This design was run with a modified .lib file in place of the original IHP SG13G2 PDK's. Gate delays, capacitances and power were changed (see the excerpt below), so these are not the results of the original IHP SG13G2. The PDK's .lef, .gds and wire RC files are unchanged.

==> src/rtl/fetch_stage_if.sv <==
// ---------------------------------------------------------------------------
// fetch_stage_if
// Groups the fetch-stage control inputs, the instruction-ROM port and the
// F/D pipeline-register outputs into one bundle.
//   master : the surrounding core / hazard unit / ROM (drives controls and iInstrF)
//   slave  : fetch_stage itself (drives PC, F/D fields, flags and counter)
// Signals:
//   iStall, iFlushD, iPCSrcE, iPCTargetE  hazard / redirect controls
//   oPCF, iInstrF                         instruction ROM address / data
//   oInstrD, oPCD, oPCPlus4D, oValidD     F/D register contents
//   oMisalignedTarget, oFetchCount        status
// ---------------------------------------------------------------------------
interface fetch_stage_if;
    logic        iStall;
    logic        iFlushD;
    logic        iPCSrcE;
    logic [31:0] iPCTargetE;
    logic [31:0] oPCF;
    logic [31:0] iInstrF;
    logic [31:0] oInstrD;
    logic [31:0] oPCD;
    logic [31:0] oPCPlus4D;
    logic        oValidD;
    logic        oMisalignedTarget;
    logic [31:0] oFetchCount;

    modport master (
        output iStall, iFlushD, iPCSrcE, iPCTargetE, iInstrF,
        input  oPCF, oInstrD, oPCD, oPCPlus4D, oValidD, oMisalignedTarget, oFetchCount
    );

    modport slave (
        input  iStall, iFlushD, iPCSrcE, iPCTargetE, iInstrF,
        output oPCF, oInstrD, oPCD, oPCPlus4D, oValidD, oMisalignedTarget, oFetchCount
    );
endinterface

==> src/rtl/fetch_stage.sv <==
// ---------------------------------------------------------------------------
// fetch_stage
// Fetch-stage control and F/D pipeline register of the RV32I core. Owns the
// program counter, presents it to the combinational instruction ROM, and
// captures the returned word together with its PC and PC+4 for decode.
// Ports:
//   iClk  : clock, all state changes on the rising edge
//   iRst  : synchronous active-high reset
//   bus   : fetch_stage_if.slave (controls, ROM port, F/D outputs, status)
// Parameters:
//   RESET_PC  : word-aligned PC loaded on reset
//   NOP_INSTR : bubble word placed in F/D (addi x0,x0,0)
// Every output comes straight from a register.
// ---------------------------------------------------------------------------
module fetch_stage #(
    parameter logic [31:0] RESET_PC  = 32'h0000_0000,
    parameter logic [31:0] NOP_INSTR = 32'h0000_0013
) (
    input  logic          iClk,
    input  logic          iRst,
    fetch_stage_if.slave  bus
);

    logic [31:0] pc_q,       pc_d;
    logic [31:0] fd_instr_q, fd_instr_d;
    logic [31:0] fd_pc_q,    fd_pc_d;
    logic [31:0] fd_pc4_q,   fd_pc4_d;
    logic        fd_valid_q, fd_valid_d;
    logic        mis_q,      mis_d;
    logic [31:0] cnt_q,      cnt_d;
    logic [31:0] pc_plus4_s;

    assign pc_plus4_s = pc_q + 32'd4;

    // Next-state selection for the PC, the F/D register and the status flags.
    always_comb begin
        pc_d       = pc_q;
        fd_instr_d = fd_instr_q;
        fd_pc_d    = fd_pc_q;
        fd_pc4_d   = fd_pc4_q;
        fd_valid_d = fd_valid_q;
        cnt_d      = cnt_q;
        mis_d      = 1'b0;

        // A redirect wins over a stall; the low target bits are dropped.
        if (bus.iPCSrcE) begin
            pc_d  = {bus.iPCTargetE[31:2], 2'b00};
            mis_d = (bus.iPCTargetE[1:0] != 2'b00);
        end else if (!bus.iStall) begin
            pc_d = pc_plus4_s;
        end else begin
            pc_d = pc_q;
        end

        // The redirect also bubbles F/D so the wrong-path word never reaches decode.
        if (bus.iFlushD || bus.iPCSrcE) begin
            fd_instr_d = NOP_INSTR;
            fd_pc_d    = 32'h0000_0000;
            fd_pc4_d   = 32'h0000_0000;
            fd_valid_d = 1'b0;
        end else if (!bus.iStall) begin
            fd_instr_d = bus.iInstrF;
            fd_pc_d    = pc_q;
            fd_pc4_d   = pc_plus4_s;
            fd_valid_d = 1'b1;
            cnt_d      = cnt_q + 32'd1;
        end else begin
            fd_instr_d = fd_instr_q;
        end
    end

    // State registers with synchronous reset to the bubble / reset PC.
    always_ff @(posedge iClk) begin
        if (iRst) begin
            pc_q       <= RESET_PC;
            fd_instr_q <= NOP_INSTR;
            fd_pc_q    <= 32'h0000_0000;
            fd_pc4_q   <= 32'h0000_0000;
            fd_valid_q <= 1'b0;
            mis_q      <= 1'b0;
            cnt_q      <= 32'h0000_0000;
        end else begin
            pc_q       <= pc_d;
            fd_instr_q <= fd_instr_d;
            fd_pc_q    <= fd_pc_d;
            fd_pc4_q   <= fd_pc4_d;
            fd_valid_q <= fd_valid_d;
            mis_q      <= mis_d;
            cnt_q      <= cnt_d;
        end
    end

    assign bus.oPCF              = pc_q;
    assign bus.oInstrD           = fd_instr_q;
    assign bus.oPCD              = fd_pc_q;
    assign bus.oPCPlus4D         = fd_pc4_q;
    assign bus.oValidD           = fd_valid_q;
    assign bus.oMisalignedTarget = mis_q;
    assign bus.oFetchCount       = cnt_q;

endmodule

==> src/flat_wrapper.sv <==
// flat-port wrapper written by rule: the top's interface ports become plain ports
module fetch_stage_flat 
#(
    parameter logic [31:0] RESET_PC  = 32'h0000_0000,
    parameter logic [31:0] NOP_INSTR = 32'h0000_0013
)
  (iClk, iRst, bus_iStall, bus_iFlushD, bus_iPCSrcE, bus_iPCTargetE, bus_iInstrF, bus_oPCF, bus_oInstrD, bus_oPCD, bus_oPCPlus4D, bus_oValidD, bus_oMisalignedTarget, bus_oFetchCount);
  fetch_stage_if bus_i ();
  input  logic iClk;
  input  logic iRst;
  input wire logic [$bits(bus_i.iStall)-1:0] bus_iStall;
  input wire logic [$bits(bus_i.iFlushD)-1:0] bus_iFlushD;
  input wire logic [$bits(bus_i.iPCSrcE)-1:0] bus_iPCSrcE;
  input wire logic [$bits(bus_i.iPCTargetE)-1:0] bus_iPCTargetE;
  input wire logic [$bits(bus_i.iInstrF)-1:0] bus_iInstrF;
  output wire logic [$bits(bus_i.oPCF)-1:0] bus_oPCF;
  output wire logic [$bits(bus_i.oInstrD)-1:0] bus_oInstrD;
  output wire logic [$bits(bus_i.oPCD)-1:0] bus_oPCD;
  output wire logic [$bits(bus_i.oPCPlus4D)-1:0] bus_oPCPlus4D;
  output wire logic [$bits(bus_i.oValidD)-1:0] bus_oValidD;
  output wire logic [$bits(bus_i.oMisalignedTarget)-1:0] bus_oMisalignedTarget;
  output wire logic [$bits(bus_i.oFetchCount)-1:0] bus_oFetchCount;
  assign bus_i.iStall = bus_iStall;
  assign bus_i.iFlushD = bus_iFlushD;
  assign bus_i.iPCSrcE = bus_iPCSrcE;
  assign bus_i.iPCTargetE = bus_iPCTargetE;
  assign bus_i.iInstrF = bus_iInstrF;
  assign bus_oPCF = bus_i.oPCF;
  assign bus_oInstrD = bus_i.oInstrD;
  assign bus_oPCD = bus_i.oPCD;
  assign bus_oPCPlus4D = bus_i.oPCPlus4D;
  assign bus_oValidD = bus_i.oValidD;
  assign bus_oMisalignedTarget = bus_i.oMisalignedTarget;
  assign bus_oFetchCount = bus_i.oFetchCount;
  fetch_stage #(.RESET_PC(RESET_PC), .NOP_INSTR(NOP_INSTR)) u_core (.iClk(iClk), .iRst(iRst), .bus(bus_i));
endmodule
==> config.mk <==
export PLATFORM = ihp-sg13g2
export DESIGN_NAME = fetch_stage_flat
export DESIGN_NICKNAME = d
export VERILOG_FILES = /design/src/rtl/fetch_stage_if.sv /design/src/rtl/fetch_stage.sv /design/src/flat_wrapper.sv
export SDC_FILE = /design/constraint.sdc
export NUM_CORES = 1
export LEC_CHECK = 0
export BUFFER_PORTS_ARGS = -buffer_cell sg13g2_buf_2
export CAP_MARGIN = 20
export CORE_ASPECT_RATIO = 0.6
export CORE_MARGIN = 20
export CORE_UTILIZATION = 35
export DETAILED_ROUTE_END_ITERATION = 6
export LIB_FILES = /design/modified/sg13g2_stdcell_typ_1p20V_25C.lib
export SYNTH_ARGS = -nofsm -noshare
export SYNTH_HDL_FRONTEND = slang
export SYNTH_SLANG_ARGS = --single-unit
==> constraint.sdc <==
create_clock -name iClk -period 1.75 [get_ports iClk]
set_input_delay 0.2625 -clock iClk [delete_from_list [all_inputs] [get_ports iClk]]
set_output_delay 0.2625 -clock iClk [all_outputs]
set_load 0.02 [all_outputs]
==> ihp-sg13g2_excerpts/config.mk <==
# Excerpt of ihp-sg13g2/config.mk
# A value set with ?= is a default, which the design's own settings replace.
export DONT_USE_CELLS += \
sg13g2_lgcp_1 \
sg13g2_sighold \
sg13g2_slgcp_1 \
sg13g2_dfrbp_2
export IO_PLACER_V ?= Metal2
export IO_PLACER_H ?= Metal3
export CORE_MARGIN ?= 17.5
export PLACE_DENSITY ?= 0.65
export MIN_ROUTING_LAYER    ?= Metal2
export MAX_ROUTING_LAYER    ?= Metal5
==> ihp-sg13g2_excerpts/tech.lef <==
# Excerpt of ihp-sg13g2/lef/sg13g2_tech.lef
LAYER Metal2
  TYPE ROUTING ;
  DIRECTION VERTICAL ;
  PITCH 0.48 ;
  WIDTH 0.20 ;
END Metal2
LAYER Metal3
  TYPE ROUTING ;
  DIRECTION HORIZONTAL ;
  PITCH 0.42 ;
  WIDTH 0.20 ;
END Metal3
LAYER Metal4
  TYPE ROUTING ;
  DIRECTION VERTICAL ;
  PITCH 0.48 ;
  WIDTH 0.20 ;
END Metal4
LAYER Metal5
  TYPE ROUTING ;
  DIRECTION HORIZONTAL ;
  PITCH 0.42 ;
  WIDTH 0.20 ;
END Metal5
# Excerpt of ihp-sg13g2/lef/sg13g2_stdcell.lef
SITE CoreSite
  CLASS CORE ;
  SIZE 0.48 BY 3.78 ;
END CoreSite
==> ihp-sg13g2_excerpts/setRC.tcl <==
# Excerpt of ihp-sg13g2/setRC.tcl
# Resistance in kohm and capacitance in pF, per um of wire. Final timing uses extracted values instead.
set_layer_rc -layer Metal2 -resistance 2.53519E-03 -capacitance 1.69121E-04
set_layer_rc -layer Metal3 -resistance 1.54329E-03 -capacitance 1.82832E-04
set_layer_rc -layer Metal4 -resistance 6.31424E-04 -capacitance 1.66454E-04
set_layer_rc -layer Metal5 -resistance 6.84051E-04 -capacitance 8.57431E-05
set_wire_rc -signal -resistance 2.07259E-03 -capacitance 1.73072E-04
set_wire_rc -clock -resistance 2.48603E-03 -capacitance 1.44812E-04
==> ihp-sg13g2_excerpts/modified/cells.lib <==
/* Modified .lib (not the original IHP SG13G2 values) */
/* An excerpt, not the whole library; the values are the modified ones that the flow read. Cells:
   for some kinds of gate, the type with the most instances after synthesis of the first run. It
   also covers part of the worst setup path after synthesis of the first run. Delay tables are given
   for some arcs of that path, cut to the rows and columns near its slews and loads. Of an arc's
   conditions, only those that set its delay on the path are kept. Further tables are examples, with
   their first few index points only. Other cells, attributes and tables are omitted. */
/* /design/modified/sg13g2_stdcell_typ_1p20V_25C.lib (modified) */
library (sg13g2_stdcell_typ_1p20V_25C) {
  delay_model : table_lookup;
  capacitive_load_unit (1,pf);
  leakage_power_unit : "1pW";
  time_unit : "1ns";
  voltage_unit : "1V";
  input_threshold_pct_fall : 50;
  input_threshold_pct_rise : 50;
  nom_voltage : 1.2;
  output_threshold_pct_fall : 50;
  output_threshold_pct_rise : 50;
  slew_lower_threshold_pct_fall : 20;
  slew_lower_threshold_pct_rise : 20;
  slew_upper_threshold_pct_fall : 80;
  slew_upper_threshold_pct_rise : 80;
  power_lut_template (POWER_7x7ds1) {
    variable_1 : input_transition_time;
    variable_2 : total_output_net_capacitance;
  }
  lu_table_template (TIMING_DELAY_7x7ds1) {
    variable_1 : input_net_transition;
    variable_2 : total_output_net_capacitance;
  }
  power_lut_template (passive_POWER_7x1ds1) {
    variable_1 : input_transition_time;
  }
  cell (sg13g2_a21oi_1) {
    area : 9.072;
    cell_leakage_power : 140.807;
    pin (Y) {
      direction : "output";
      function : "!((A1*A2)+B1)";
      timing () {
        related_pin : "A1";
        timing_sense : negative_unate;
        timing_type : combinational;
        cell_rise (TIMING_DELAY_7x7ds1) {
          index_1 ("0.0186, 0.0966");
          index_2 ("0.001, 0.0234, 0.039");
          values ( \
            "0.0351826, 0.134027, 0.201552", \
            "0.0544859, 0.158371, 0.226214" \
          );
        }
      }
      internal_power () {
        related_pin : "B1";
        rise_power (POWER_7x7ds1) {
          index_1 ("0.0186, 0.0966");
          index_2 ("0.001, 0.0234");
          values ( \
            "0.0019843, 0.00238021", \
            "0.00193171, 0.00216001" \
          );
        }
      }
    }
    pin (A1) {
      direction : "input";
      capacitance : 0.00325503;
    }
    pin (A2) {
      direction : "input";
      capacitance : 0.00329345;
    }
    pin (B1) {
      direction : "input";
      capacitance : 0.00310855;
    }
  }
  cell (sg13g2_and2_1) {
    area : 9.072;
    cell_leakage_power : 105.96;
    pin (X) {
      direction : "output";
      function : "(A*B)";
      timing () {
        related_pin : "A";
        timing_sense : positive_unate;
        timing_type : combinational;
        cell_rise (TIMING_DELAY_7x7ds1) {
          index_1 ("0.0186, 0.0966");
          index_2 ("0.001, 0.0234, 0.039");
          values ( \
            "0.0391155, 0.0796984, 0.105483", \
            "0.0581074, 0.0992645, 0.125004" \
          );
        }
      }
    }
    pin (A) {
      direction : "input";
      capacitance : 0.00256799;
    }
    pin (B) {
      direction : "input";
      capacitance : 0.00256148;
    }
  }
  cell (sg13g2_buf_1) {
    area : 7.2576;
    cell_leakage_power : 158.856;
    pin (X) {
      direction : "output";
      function : "A";
    }
    pin (A) {
      direction : "input";
      capacitance : 0.00176544;
    }
  }
  cell (sg13g2_buf_2) {
    area : 9.072;
    pin (X) {
      direction : "output";
      function : "A";
      timing () {
        related_pin : "A";
        timing_sense : positive_unate;
        timing_type : combinational;
        cell_rise (TIMING_DELAY_7x7ds1) {
          index_1 ("0.0966, 0.174");
          index_2 ("0.001, 0.0468");
          values ( \
            "0.0617155, 0.108717", \
            "0.0777038, 0.125683" \
          );
        }
        cell_fall (TIMING_DELAY_7x7ds1) {
          index_1 ("0.0186, 0.0966, 0.174");
          index_2 ("0.001, 0.0468, 0.078");
          values ( \
            "0.0402915, 0.0808949, 0.104086", \
            "0.0642369, 0.105698, 0.128946", \
            "0.0799801, 0.122699, 0.146047" \
          );
        }
      }
    }
    pin (A) {
      direction : "input";
      capacitance : 0.00204302;
    }
  }
  cell (sg13g2_dfrbpq_1) {
    area : 48.9888;
    cell_leakage_power : 587.093;
    pin (Q) {
      direction : "output";
      function : "IQ";
      timing () {
        related_pin : "CLK";
        timing_sense : non_unate;
        timing_type : rising_edge;
        cell_rise (TIMING_DELAY_7x7ds1) {
          index_1 ("0.0186, 0.0966");
          index_2 ("0.001, 0.0234, 0.039");
          values ( \
            "0.12036, 0.170598, 0.203951", \
            "0.14929, 0.199971, 0.233413" \
          );
        }
      }
    }
    pin (CLK) {
      direction : "input";
      capacitance : 0.00285277;
      internal_power () {
        rise_power (passive_POWER_7x1ds1) {
          index_1 ("0.0186, 0.0966");
          values ( \
            "0.0114887, 0.0110869" \
          );
        }
      }
    }
    pin (D) {
      direction : "input";
      capacitance : 0.00146221;
    }
    pin (RESET_B) {
      direction : "input";
      capacitance : 0.00523926;
    }
    ff (IQ,IQN) {
      clear : "RESET_B'";
      clocked_on : "CLK";
      next_state : "D";
    }
  }
  cell (sg13g2_inv_1) {
    area : 5.4432;
    cell_leakage_power : 66.1534;
    pin (Y) {
      direction : "output";
      function : "!(A)";
      timing () {
        related_pin : "A";
        timing_sense : negative_unate;
        timing_type : combinational;
        cell_rise (TIMING_DELAY_7x7ds1) {
          index_1 ("0.0186, 0.0966");
          index_2 ("0.001, 0.0234, 0.039");
          values ( \
            "0.0125445, 0.0517871, 0.0781636", \
            "0.0242984, 0.0777012, 0.105129" \
          );
        }
      }
    }
    pin (A) {
      direction : "input";
      capacitance : 0.00235131;
    }
  }
  cell (sg13g2_mux2_1) {
    area : 18.144;
    cell_leakage_power : 241.412;
    pin (X) {
      direction : "output";
      function : "(!S*A0)+(S*A1)";
      timing () {
        related_pin : "A0";
        timing_sense : positive_unate;
        timing_type : combinational;
        cell_rise (TIMING_DELAY_7x7ds1) {
          index_1 ("0.0186, 0.0966, 0.174");
          index_2 ("0.001, 0.0234, 0.039");
          values ( \
            "0.0606548, 0.114873, 0.148953", \
            "0.08792, 0.142394, 0.176548", \
            "0.106474, 0.161633, 0.195897" \
          );
        }
      }
    }
    pin (A0) {
      direction : "input";
      capacitance : 0.00222444;
    }
    pin (A1) {
      direction : "input";
      capacitance : 0.00230769;
    }
    pin (S) {
      direction : "input";
      capacitance : 0.00404025;
    }
  }
  cell (sg13g2_nand2_1) {
    area : 7.2576;
    cell_leakage_power : 65.8089;
    pin (Y) {
      direction : "output";
      function : "!(A*B)";
    }
    pin (A) {
      direction : "input";
      capacitance : 0.00253962;
    }
    pin (B) {
      direction : "input";
      capacitance : 0.00262075;
    }
  }
  cell (sg13g2_nand3b_1) {
    area : 12.7008;
    pin (Y) {
      direction : "output";
      function : "!(!A_N*B*C)";
      timing () {
        related_pin : "A_N";
        timing_sense : positive_unate;
        timing_type : combinational;
        cell_fall (TIMING_DELAY_7x7ds1) {
          index_1 ("0.0186, 0.0966");
          index_2 ("0.001, 0.0234");
          values ( \
            "0.0548266, 0.154121", \
            "0.0775505, 0.176859" \
          );
        }
      }
    }
    pin (A_N) {
      direction : "input";
      capacitance : 0.00195585;
    }
    pin (B) {
      direction : "input";
      capacitance : 0.00261632;
    }
    pin (C) {
      direction : "input";
      capacitance : 0.00263106;
    }
  }
  cell (sg13g2_nand4_1) {
    area : 10.8864;
    pin (Y) {
      direction : "output";
      function : "!(A*B*C*D)";
      timing () {
        related_pin : "D";
        timing_sense : negative_unate;
        timing_type : combinational;
        cell_fall (TIMING_DELAY_7x7ds1) {
          index_1 ("0.0186, 0.0966, 0.174");
          index_2 ("0.001, 0.0234");
          values ( \
            "0.0597285, 0.187841", \
            "0.0783317, 0.208789", \
            "0.09108, 0.225674" \
          );
        }
      }
    }
    pin (A) {
      direction : "input";
      capacitance : 0.00252651;
    }
    pin (B) {
      direction : "input";
      capacitance : 0.0026491;
    }
    pin (C) {
      direction : "input";
      capacitance : 0.00266558;
    }
    pin (D) {
      direction : "input";
      capacitance : 0.00263942;
    }
  }
  cell (sg13g2_nor2_1) {
    area : 7.2576;
    cell_leakage_power : 88.7281;
    pin (Y) {
      direction : "output";
      function : "!(A+B)";
      timing () {
        related_pin : "B";
        timing_sense : negative_unate;
        timing_type : combinational;
        cell_rise (TIMING_DELAY_7x7ds1) {
          index_1 ("0.0186, 0.0966");
          index_2 ("0.001, 0.0234");
          values ( \
            "0.0301271, 0.142701", \
            "0.0495706, 0.17271" \
          );
        }
      }
      internal_power () {
        related_pin : "B";
        rise_power (POWER_7x7ds1) {
          index_1 ("0.0186, 0.0966");
          index_2 ("0.001, 0.0234, 0.039");
          values ( \
            "0.0025335, 0.00300736, 0.0030102", \
            "0.00243888, 0.00272008, 0.00276036" \
          );
        }
      }
    }
    pin (A) {
      direction : "input";
      capacitance : 0.00279743;
    }
    pin (B) {
      direction : "input";
      capacitance : 0.00268554;
    }
  }
  cell (sg13g2_o21ai_1) {
    area : 9.072;
    cell_leakage_power : 129.173;
    pin (Y) {
      direction : "output";
      function : "!((A1+A2)*B1)";
      timing () {
        related_pin : "A1";
        timing_sense : negative_unate;
        timing_type : combinational;
        cell_rise (TIMING_DELAY_7x7ds1) {
          index_1 ("0.0186, 0.0966");
          index_2 ("0.001, 0.0234");
          values ( \
            "0.0507995, 0.169957", \
            "0.0724647, 0.194584" \
          );
        }
      }
    }
    pin (A1) {
      direction : "input";
      capacitance : 0.00316926;
    }
    pin (A2) {
      direction : "input";
      capacitance : 0.00314016;
    }
    pin (B1) {
      direction : "input";
      capacitance : 0.00301705;
    }
  }
  cell (sg13g2_or3_1) {
    area : 12.7008;
    cell_leakage_power : 180.446;
    pin (X) {
      direction : "output";
      function : "(A+B+C)";
      timing () {
        related_pin : "A";
        timing_sense : positive_unate;
        timing_type : combinational;
        cell_rise (TIMING_DELAY_7x7ds1) {
          index_1 ("0.0186, 0.0966, 0.174");
          index_2 ("0.001, 0.0234");
          values ( \
            "0.0367971, 0.0753523", \
            "0.0601019, 0.0988819", \
            "0.0759462, 0.115349" \
          );
        }
      }
    }
    pin (A) {
      direction : "input";
      capacitance : 0.0020235;
    }
    pin (B) {
      direction : "input";
      capacitance : 0.00197155;
    }
    pin (C) {
      direction : "input";
      capacitance : 0.0018744;
    }
  }
  cell (sg13g2_tiehi) {
    area : 7.2576;
    cell_leakage_power : 54.0015;
    pin (L_HI) {
      direction : "output";
      function : "1";
    }
  }
  cell (sg13g2_xnor2_1) {
    area : 14.5152;
    cell_leakage_power : 247.354;
    pin (Y) {
      direction : "output";
      function : "!(A^B)";
    }
    pin (A) {
      direction : "input";
      capacitance : 0.00460987;
    }
    pin (B) {
      direction : "input";
      capacitance : 0.00417241;
    }
  }
  cell (sg13g2_xor2_1) {
    area : 14.5152;
    pin (X) {
      direction : "output";
      function : "(A^B)";
      timing () {
        related_pin : "B";
        timing_sense : positive_unate;
        timing_type : combinational;
        when : "!A";
        cell_fall (TIMING_DELAY_7x7ds1) {
          index_1 ("0.0186, 0.0966");
          index_2 ("0.001, 0.0234");
          values ( \
            "0.050198, 0.0879631", \
            "0.0695504, 0.108211" \
          );
        }
      }
    }
    pin (A) {
      direction : "input";
      capacitance : 0.00471112;
    }
    pin (B) {
      direction : "input";
      capacitance : 0.0042112;
    }
  }
}
(results with the modified .lib)
### Word level (Yosys, flattened, before mapping)

Cells that the tools add are included.

| storage, ports and cells | value |
|---|---|
| register bits | 162 |
| bits in latches | 0 |
| memory bits (writable) | 0 |
| bits in read-only memories | 0 |
| input port bits | 69 |
| output and inout bits | 162 |
| word-level logic and storage cells | 22 |
| memories | 0 |

| operators by class | value |
|---|---|
| add/sub/neg operators | 2 |
| $mul | 0 |
| div/mod/pow operators | 0 |
| order comparisons | 0 |
| equality and inequality tests | 1 |
| shifts and indexed selects | 0 |
| mux-type cells | 2 |
| bitwise gates (word level) | 3 |
| reductions and logical operators | 6 |

Operator list:

| cell | count |
|---|---|
| 32-bit 2-to-1 mux | 2 |
| 32-bit by 1-bit adder with 32-bit output (second input constant) | 1 |
| 32-bit by 3-bit adder with 32-bit output (second input constant) | 1 |
| 2-bit OR reduction | 3 |
| 1-bit inverter | 3 |
| 2-bit by 1-bit != test with 1-bit output (second input constant) | 1 |
| 2-bit AND reduction | 1 |
| 2-bit nonzero test | 1 |
| 1-bit logical OR | 1 |

### Depth between registers and ports, before layout

Gate-level depths: netlist of the first run.

| depth | value |
|---|---|
| word-level depth | 3 |
| mapped depth | 9 |
| mapped depth without buffers | 5 |

### Worst setup path before layout of the first run

No wires, ideal clock.

| timing | value |
|---|---|
| path kind | input to register |
| start | input port bus_iStall |
| end | register u_core.cnt_q[10] (netlist: u_core.bus.oFetchCount[10]) |
| setup time | 0.092 ns |
| arrival | 0.842 ns |
| data required time | 1.658 ns |
| setup slack | 0.817 ns |
| cell stages on the path | 7 |
| buffers on the path | 2 |
| cell sequence | buf_2 nand3b_1 nor4_2 buf_2 nand4_1 xor2_1 nor2_1 |

| on the way | value |
|---|---|
| word-level cells in the longest chain between the ends | 2 |

Ends and longest elaborated chain:

| item | RTL line | text |
|---|---|---|
| start, declared | flat_wrapper.sv:11 | `input wire logic [$bits(bus_i.iStall)-1:0] bus_iStall;` |
| 1-bit inverter (no source line) | n/a |  |
| 2-bit AND reduction (no source line) | n/a |  |
| end signal, assigned | fetch_stage.sv:89 | `cnt_q <= cnt_d;` |
| end, declared | fetch_stage.sv:30 | `logic [31:0] cnt_q, cnt_d;` |

Every way passes these cells.
A chain may end at the register's enable or synchronous reset.

### Worst setup path in the final report of the first run

| timing | value |
|---|---|
| start | register u_core.pc_q[4] (netlist: u_core.bus.oPCF[4]) |
| end | register u_core.pc_q[31] (netlist: u_core.bus.oPCF[31]) |

| on the way | value |
|---|---|
| word-level cells in the longest chain between the ends | 3 |

Ends and longest elaborated chain:

| item | RTL line | text |
|---|---|---|
| start, declared | fetch_stage.sv:24 | `logic [31:0] pc_q, pc_d;` |
| start signal, assigned | fetch_stage.sv:83 | `pc_q <= pc_d;` |
| 32-bit by 3-bit adder with 32-bit output | fetch_stage.sv:33 | `assign pc_plus4_s = pc_q + 32'd4;` |
| 32-bit 2-to-1 mux | fetch_stage.sv:49 | `end else if (!bus.iStall) begin` |
| 32-bit 2-to-1 mux | fetch_stage.sv:46 | `if (bus.iPCSrcE) begin` |

Every way passes these cells. The select of a mux whose other input is x is not followed.

### The excerpt's cells in the synthesized netlist of the first run

Instances and area:

| cell | count | area (um^2) |
|---|---|---|
| dfrbpq_1 | 156 | 7,642.3 |
| a21oi_1 | 122 | 1,106.8 |
| nor2_1 | 116 | 841.9 |
| buf_1 | 80 | 580.6 |
| nand2_1 | 60 | 435.5 |
| and2_1 | 48 | 435.5 |
| o21ai_1 | 45 | 408.2 |
| xnor2_1 | 44 | 638.7 |
| xor2_1 | 33 | 479.0 |
| nand4_1 | 26 | 283.0 |
| inv_1 | 23 | 125.2 |
| buf_2 | 17 | 154.2 |
| or3_1 | 6 | 76.2 |
| mux2_1 | 1 | 18.1 |
| nand3b_1 | 1 | 12.7 |
| tiehi | 1 | 7.3 |
| types not in the excerpt (17) | 105 | 1,159.4 |
| total | 884 | 14,404.5 |

### Slew, load and delay along the worst setup path after synthesis of the first run

No wires, ideal clock.

| launch | value |
|---|---|
| path kind | input to register |
| arrival at the input port | 0.2625 ns |

Arcs:

| cell | arc | transitions | slew at the input (ns) | load capacitance (pF) | arc delay (ns) |
|---|---|---|---|---|---|
| buf_2 | A -> X | fall -> fall | 0.0000 | 0.0170 | 0.0487 |
| nand3b_1 | A_N -> Y | fall -> fall | 0.0254 | 0.0109 | 0.1006 |
| nor4_2 | B -> Y | fall -> rise | 0.0871 | 0.0094 | 0.1527 |
| buf_2 | A -> X | rise -> rise | 0.1229 | 0.0268 | 0.0939 |
| nand4_1 | D -> Y | rise -> fall | 0.0448 | 0.0041 | 0.0841 |
| xor2_1 | B -> X | fall -> fall | 0.0644 | 0.0026 | 0.0643 |
| nor2_1 | B -> Y | fall -> rise | 0.0281 | 0.0014 | 0.0348 |

| at the end point | value |
|---|---|
| arrival | 0.8416 ns |
| data required time | 1.6583 ns |
| setup slack | 0.8168 ns |

(results with the modified .lib)
==> impl_results.rst, run 1 <==
.. list-table::
   :header-rows: 1

   * - Metric
     - Value
   * - Worst-path clk slew
     - 0.02 ns
   * - IO Port Bufs
     - 224
   * - CTS Buffer Depth
     - 3
   * - Worst IR Drop VDD
     - just under 0.009 V
   * - DR top layer
     - Metal4
   * - Multi-input combinational cell area
     - ~5800 um2
   * - Aggregate negative setup slack
     - 0 ns
   * - Number of hold-slack violations in the final timing report
     - 0
   * - Number of warnings printed during yosys synthesis
     - 1
   * - Metal4 Routed Length
     - 279 um
   * - Max_slew headroom
     - 85.0%
   * - Pins over their fanout limit
     - 1
   * - Detailed Place HPWL
     - between 20000 and 30000 um
   * - Switching share of total power
     - between 15 and 20%
   * - Synthesized instance count
     - a little under 900
   * - Cell area power density
     - around 470 nW/um2
   * - Worst Clk Skew
     - roughly 0.0059 ns
   * - Clock Latency Late Sink
     - between 0.2 and 0.25 ns
   * - Design internal power
     - between 7 and 8 mW
   * - Area taken by flip-flops and latches
     - 7640 um2
   * - Syn_area_per_cell
     - 16.3 um2
   * - Cell row count
     - 40
   * - Critical setup path kind
     - flip-flop to flip-flop
   * - Result of the run
     - finished with violations
   * - Syn-to-layout area delta
     - 31.0%
   * - WL Metal3
     - roughly 17000 um
   * - Detail Route Antenna Nets
     - 0
   * - Global router's overall resource usage
     - under 10%
   * - Fraction of final layout cells with drive strength greater than 1
     - ~22%
   * - Pins Over Slew Limit
     - 0
   * - Count of cells along the worst register-to-register path
     - 5
   * - Number of primary I/O pins
     - roughly 230
   * - Metal2 layer wirelength in the final routing
     - 19100 um
   * - Vert. Die Dim
     - 197 um
   * - Worst hold path type
     - primary input to flip-flop
   * - Tapcell Cnt
     - 0
   * - Final Critical Period
     - between 1 and 1.5 ns
   * - Initial DRT Pass Iterations
     - 4
   * - Most common library cell in the layout ignoring fill and taps
     - sg13g2_buf_2
   * - Largest net degree at the start of global routing
     - 17
   * - Average routed wire per standard cell
     - approximately 28 um
   * - Via-to-Cell Ratio
     - around 5.3
   * - Chip width
     - 302 um
   * - Portion of the post-synthesis area used by sequential elements
     - a little over half
   * - Number of buffers inserted to repair setup after CTS
     - 0
   * - Total of flip-flops plus latches after synthesis
     - roughly 160
   * - Root buffer selected by CTS
     - sg13g2_buf_8
   * - H-tree Lvls
     - 5
   * - Sequential fraction of design power
     - just under 60%
   * - Max Clock Freq
     - about 0.84 GHz
   * - TritonCTS clock tree
     - built
   * - Net Switching
     - around 1.5 mW
   * - Synthesized area
     - between 10000 and 15000 um2
   * - Total number of vias
     - between 6000 and 7000
   * - RSZ-0062 raised after global routing
     - false
   * - Commonest cells after routing, fill and taps aside
     - sg13g2_buf_2 (224), sg13g2_dfrbpq_1 (156), sg13g2_tiehi (156)
   * - Count of filler cells inserted in the layout
     - approximately 2400
   * - Effective utilization at floorplan
     - a little over a third
   * - Via count of the first global-routing pass
     - between 7000 and 8000
   * - CTS Hold Bufs
     - 0
   * - Arrival time of the worst setup path
     - roughly 1.3 ns
   * - Required time worst endpoint
     - about 1.9 ns
   * - Die Footprint
     - a little under 60000 um2
   * - TritonCTS buffer count
     - 49
   * - Total setup violations reported at the end of the flow
     - 0
   * - Endpoint kind of the worst setup timing path
     - flip-flop
   * - Crit start category
     - flip-flop
   * - Slew @ Worst Pin
     - ~0.37 ns
   * - Combinational share of power
     - 5.0%
   * - Wire length of the first global-routing pass
     - roughly 54000 um
   * - Post-CTS Resized
     - 0
   * - Fraction of the cycle the final worst path needs
     - between 60% and 70%
   * - Antenna violations before repair
     - 0
   * - Antenna cells
     - 0
   * - GR Overflow Total
     - 0
   * - Distinct cells, synth
     - 33
   * - Final nets
     - roughly 1400
   * - Routed WL
     - around 36000 um
   * - Setup WS pre-CTS
     - around 0.52 ns
   * - Peak fanout along the critical path
     - 8
   * - Global placer's final weighted congestion
     - between 0.5 and 0.6
   * - Number of DRC markers after the initial detailed-route iteration
     - approximately 280
   * - Clock power frac
     - 36.6%
   * - Maximum capacitance violations
     - 0
   * - DRC violations left
     - 0
   * - Lkg Pwr
     - 1360 nW
   * - Min-Delay Path Depth
     - 3
   * - Total clock sinks
     - roughly 160
   * - Minimum setup slack in the final design
     - about 0.55 ns
   * - Violations in the final reports
     - max-fanout violations
   * - Std-Cell Core Area
     - slightly below 40000 um2
==> worst max-delay path, stage by stage (launching register included) <==
cell and delay, ns:
sg13g2_dfrbpq_1 0.20, sg13g2_and4_1 0.19, sg13g2_nand4_1 0.23, sg13g2_nor4_1 0.31
sg13g2_xnor2_1 0.10, sg13g2_a21oi_1 0.06
==> flip-flops by register name, summed over array words and instances (netlist names) <==
register,flops
u_core.bus.oInstrD,32
u_core.bus.oPCF,30
u_core.bus.oValidD,1
u_core.bus.oPCPlus4D,30
u_core.bus.oFetchCount,32
u_core.bus.oMisalignedTarget,1
u_core.bus.oPCD,30
==> path summary, 6_finish.rpt <==
| check | slack [ns] | end | startpoint |
|---|---|---|---|
| hold / removal | 0.17 | u_core.bus.oPCF[30] | bus_iPCTargetE[30] |
| setup / recovery | 0.55 | u_core.bus.oPCF[31] | u_core.bus.oPCF[4] |
| setup reg to reg | 0.55 | u_core.bus.oPCF[31] | u_core.bus.oPCF[4] |
| hold reg to reg | 0.21 | u_core.bus.oValidD | u_core.bus.oValidD |
==> per-layer routing <==
layer   vias to the layer above  track usage [%]
Metal4                        0                0
Metal2                     3057             18.5
Metal5                        -                0
Metal1                     3707                -
Metal3                       67             13.6
==> synth_stat cells <==
cell               n  area (um2)
sg13g2_a21o_1      2        25.4
sg13g2_a21oi_1   122        1110
sg13g2_a221oi_1    1        14.5
sg13g2_a22oi_1     1        10.8
sg13g2_and2_1     48         435
sg13g2_and3_1      2        25.4
sg13g2_and4_1      7         102
sg13g2_buf_1      80         581
sg13g2_buf_2      17         154
sg13g2_buf_4       1        14.5
sg13g2_buf_8       4        94.3
sg13g2_dfrbpq_1  156        7640
sg13g2_inv_1      23         125
sg13g2_mux2_1      1        18.1
sg13g2_nand2_1    60         435
sg13g2_nand2_2     1        10.9
sg13g2_nand2b_1    2        18.1
sg13g2_nand3_1    24         218
sg13g2_nand3b_1    1        12.7
sg13g2_nand4_1    26         283
sg13g2_nor2_1    116         842
sg13g2_nor2b_1    10        90.7
sg13g2_nor3_1     23         209
sg13g2_nor4_1     16         174
sg13g2_nor4_2      3        65.3
sg13g2_o21ai_1    45         408
sg13g2_or2_1       4        36.3
sg13g2_or3_1       6        76.2
sg13g2_or4_1       3        43.5
sg13g2_tiehi       1        7.26
sg13g2_tielo       1        7.26
sg13g2_xnor2_1    44         639
sg13g2_xor2_1     33         479
==> stage by stage <==
| step | hold WS [ns] | instances | util, % | total power, mW | instance area (um2) |
|---|---|---|---|---|---|
| CTS | 0.142 | 1296 | 47.7 | 8.94 | 18900 |
| global placement | 0.205 | 1243 | 43.8 | 5.65 | 17300 |
| finish | 0.170 | 1296 | 47.7 | 8.89 | 18900 |
| detailed placement | 0.212 | 1243 | 43.8 | 5.66 | 17300 |
| global route | 0.146 | 1296 | 47.7 | 9.17 | 18900 |
| floorplan | 0.239 | 1044 | - | 5.47 | 15600 |
==> kinds of logic (layout without fill, tap and decap cells) <==
kind of cell	after synthesis	after routing	share of synthesized area, %
compound gates	171	171	10.9
mux	1	1	0.126
xor+xnor	77	77	7.76
flops	156	156	53.1
buf+inv	125	377	6.73
simple gates	352	352	21.4
other cells	2	162	0.101
==> cell type report <==
cell class	count	share of cell area, %
Sequential cell	156	40.5
Multi-Input combinational cell	601	30.6
Timing Repair Buffer	301	13.7
Clock buffer	53	8.28
Tie cell	162	6.23
Inverter	23	0.663
==> power groups by stage <==
stage / Combinational, mW / Clock, mW / Sequential (mW)
global placement: 0.443 / 0 / 5.21
detailed placement: 0.444 / 0 / 5.21
CTS: 0.446 / 3.31 / 5.18
finish: 0.447 / 3.25 / 5.19
global route: 0.501 / 3.48 / 5.19
floorplan: 0.261 / 0 / 5.21
Note: power is estimated with default switching activity, not from simulation.
==> run 2, diff against run 1 <==
==> constraint.sdc (replaced) <==
create_clock -name iClk -period 0.97 [get_ports iClk]
set_input_delay 0.1455 -clock iClk [delete_from_list [all_inputs] [get_ports iClk]]
set_output_delay 0.1455 -clock iClk [all_outputs]
set_load 0.02 [all_outputs]
(results with the modified .lib)
==> run 2 against run 1 <==
  * The flow still finishes with violations (max-fanout violations)
  * Clock power rose by 81%
  * Register-to-register slack got worse by 0.51 ns
  * Sequential power rose by 79%
  * Clock skew barely moved
  * Die area did not move
  * Non-clock buffer count rose by 68
  * Via count rose by 5.0%
  * Total power rose by 81%
  * Design area rose by 2.9%
  * First-iteration DRC count rose by 21%
  * Cell count rose by 5.2%
  * Largest cell class unchanged
  * Highest routed layer is now Metal5
==> impl_results.rst, run 2 (synthesis results as in run 1) <==
.. list-table::
   :header-rows: 1

   * - Metric
     - Value
   * - Post-placement cell area
     - 17800 um2 (+2.9%)
   * - Max Clock Freq
     - 1.07 GHz (+28%)
   * - Arrival time of the worst setup path
     - 1.05 ns (-0.26 ns)
   * - Result of the run
     - finished with violations
   * - Capture point of the worst path
     - u_core.bus.oPCPlus4D[31]
   * - Max_slew headroom
     - 92.1% (+7.0 points)
   * - Antenna violations before repair
     - 0 (unchanged)
   * - Via count of the first global-routing pass
     - 7624 (+3.8%)
   * - Violations in the final reports
     - max-fanout violations
   * - IO Port Bufs
     - 224 (unchanged)
   * - Final Critical Period
     - 0.931 ns (-0.265 ns)
   * - Tapcell Cnt
     - 0 (unchanged)
   * - Fraction of the cycle the final worst path needs
     - 96.0% (+28 points)
   * - Die Footprint
     - 59500 um2 (unchanged)
   * - Global router's overall resource usage
     - 8.29% (+0.37 points)
   * - Root buffer selected by CTS
     - sg13g2_buf_8
   * - TritonCTS clock tree
     - built
   * - Cell area power density
     - 828 nW/um2 (+76%)
   * - Total clock sinks
     - 156 (unchanged)
   * - Worst Clk Skew
     - 0.00626 ns (+0.000325 ns)
   * - Area of all placed cells without fillers
     - 19400 um2 (+2.9%)
   * - Worst-path clk slew
     - 0.02 ns (about the same)
   * - Wire length of the first global-routing pass
     - 55800 um (+4.3%)
   * - Combinational share of power
     - 5.5% (+0.5 points)
   * - Cell row count
     - 40 (unchanged)
   * - Average routed wire per standard cell
     - 27.8 um (-1.1%)
   * - Global placer's final weighted congestion
     - 0.536 (about the same)
   * - Worst flop-to-flop path startpoint
     - u_core.bus.oPCF[23]
   * - Worst setup slack for register-to-register paths
     - 0.04 ns (-0.51 ns)
   * - Switching share of total power
     - 17.0% (+0.11 points)
   * - Total number of vias
     - 7172 (+5.0%)
   * - Pins Over Slew Limit
     - 0 (unchanged)
   * - Largest net degree at the start of global routing
     - 17 (unchanged)
   * - Aggregate negative setup slack
     - 0 ns (unchanged)
   * - TritonCTS buffer count
     - 49 (unchanged)
   * - Design internal power
     - 13.3 mW (+81%)
   * - RSZ-0062 raised after global routing
     - true
   * - GR Overflow Total
     - 0 (unchanged)
   * - Antenna cells
     - 0 (unchanged)
   * - Stage delay of the slowest cell on the critical path
     - 0.19 ns (-0.12 ns)
   * - DRC violations left
     - 0 (unchanged)
   * - Routed WL
     - 37900 um (+4.1%)
   * - Pins over their fanout limit
     - 1 (unchanged)
   * - Net Switching
     - 2.74 mW (+82%)
   * - Total setup violations reported at the end of the flow
     - 0 (unchanged)
   * - Required time worst endpoint
     - 1.08 ns (-0.78 ns)
   * - Syn-to-layout area delta
     - 34.8%
   * - Maximum capacitance violations
     - 0 (unchanged)
   * - Number of hold-slack violations in the final timing report
     - 0 (unchanged)
   * - Beginning of the critical path
     - u_core.bus.oPCF[23]
   * - Detailed Place HPWL
     - 31300 um (+6.0%)
   * - Chip width
     - 302 um (unchanged)
   * - Number of DRC markers after the initial detailed-route iteration
     - 333 (+21%)
   * - Detail Route Antenna Nets
     - 0 (unchanged)
   * - Critical register-to-register path endpoint
     - u_core.bus.oPCPlus4D[31]
   * - CTS Buffer Depth
     - 3 (unchanged)
   * - Critical setup path kind
     - flip-flop to flip-flop
   * - Commonest cells after routing, fill and taps aside
     - sg13g2_buf_2 (233), sg13g2_dfrbpq_1 (156), sg13g2_tiehi (156)
   * - Via-to-Cell Ratio
     - 5.26 (-0.24%)
   * - Slew @ Worst Pin
     - 0.199 ns (-0.176 ns)
   * - Crit-path cells
     - nand4_1 -> or4_1 -> nor3_1 -> xnor2_1 -> a21oi_1
   * - Number of buffers inserted to repair setup after CTS
     - 0 (unchanged)
   * - Worst hold path type
     - primary input to flip-flop
   * - Endpoint kind of the worst setup timing path
     - flip-flop
   * - Fraction of final layout cells with drive strength greater than 1
     - 21.5% (-0.20 points)
   * - Most common library cell in the layout ignoring fill and taps
     - sg13g2_buf_2
   * - Clock power frac
     - 36.6% (about the same)
   * - Count of cells along the worst register-to-register path
     - 5 (unchanged)
   * - Effective utilization at floorplan
     - 36.4% (unchanged)
   * - Final nets
     - 1431 (+5.0%)
   * - Vert. Die Dim
     - 197 um (unchanged)
   * - Pwr Total
     - 16.1 mW (+81%)
   * - H-tree Lvls
     - 5 (unchanged)
   * - Std-Cell Core Area
     - 39600 um2 (unchanged)
   * - Sequential fraction of design power
     - 57.9% (-0.4 points)
   * - Peak fanout along the critical path
     - 5 (-3)
   * - Cell with the biggest individual delay on the critical path
     - sg13g2_nand4_1
   * - Clock Latency Late Sink
     - 0.21 ns (about the same)
   * - Initial DRT Pass Iterations
     - 4 (unchanged)
   * - Worst IR Drop VDD
     - 0.0121 V (+36%)
   * - Lkg Pwr
     - 1330 nW (-2.0%)
   * - Crit start category
     - flip-flop
   * - Number of primary I/O pins
     - 231 (unchanged)
==> run 2: how the worst min path moves through the flow <==
stage                       startpoint  cells after the start                   to  slack [ns]
global placement    u_core.bus.oValidD                      2   u_core.bus.oValidD        0.21
CTS                 bus_iPCTargetE[17]                      3  u_core.bus.oPCF[17]        0.03
finish              bus_iPCTargetE[17]                      3  u_core.bus.oPCF[17]        0.05
detailed placement  u_core.bus.oValidD                      2   u_core.bus.oValidD        0.21
floorplan           bus_iPCTargetE[17]                      2  u_core.bus.oPCF[17]        0.21
global route        bus_iPCTargetE[17]                      3  u_core.bus.oPCF[17]        0.03
==> run 2: area by class of cell <==
class / count / area [um2]
Multi-Input combinational cell: 601 / 5810
Tie cell: 162 / 1180
Inverter: 23 / 125
Fill cell: 2412 / 20100
Clock buffer: 53 / 1560
Timing Repair Buffer: 369 / 3100
Sequential cell: 156 / 7640
==> run 2: critical path: cells and delay by family (launching register included) <==
| family | cells | cell delay [ns] |
|---|---|---|
| AND/OR/NAND/NOR | 3 | 0.52 |
| flip-flops | 1 | 0.18 |
| XOR/XNOR | 1 | 0.08 |
| AO/OA/AOI/OAI | 1 | 0.05 |
==> run 2: per-layer routing <==
| metal | wire [um] | vias up | global-route usage (%) |
|---|---|---|---|
| Metal1 | - | 3847 | - |
| Metal2 | 20100 | 3191 | 19.8 |
| Metal3 | 17100 | 130 | 13.8 |
| Metal4 | 591 | 4 | 0.0934 |
| Metal5 | 11 | - | 0 |
==> run 2: timing repair <==
item / 4_1_cts / 5_1_grt
hold buffers: 0 / 0
gates resized for setup: 0 / 5
setup endpoints to repair: 0 / 7
==> run 2: stage by stage <==
stage          setup slack, ns  std cells  util (%)  hold slack, ns
3_3_place_gp            0.0272       1311      45.1           0.209
2_1_floorplan           0.0711       1044         -           0.215
6_report                0.0389       1364      49.1          0.0493
4_1_cts                 0.0264       1364      49.0          0.0287
3_5_place_dp            0.0258       1311      45.1           0.210
5_1_grt               -0.00259       1364      49.1          0.0280
==> run 2: power groups by stage <==
stage / Combinational (mW) / Sequential (mW) / Clock [mW]
global placement: 0.871 / 9.35 / 0
finish: 0.889 / 9.31 / 5.88
detailed placement: 0.878 / 9.36 / 0
CTS: 0.883 / 9.31 / 5.96
global route: 0.993 / 9.32 / 6.26
floorplan: 0.470 / 9.41 / 0
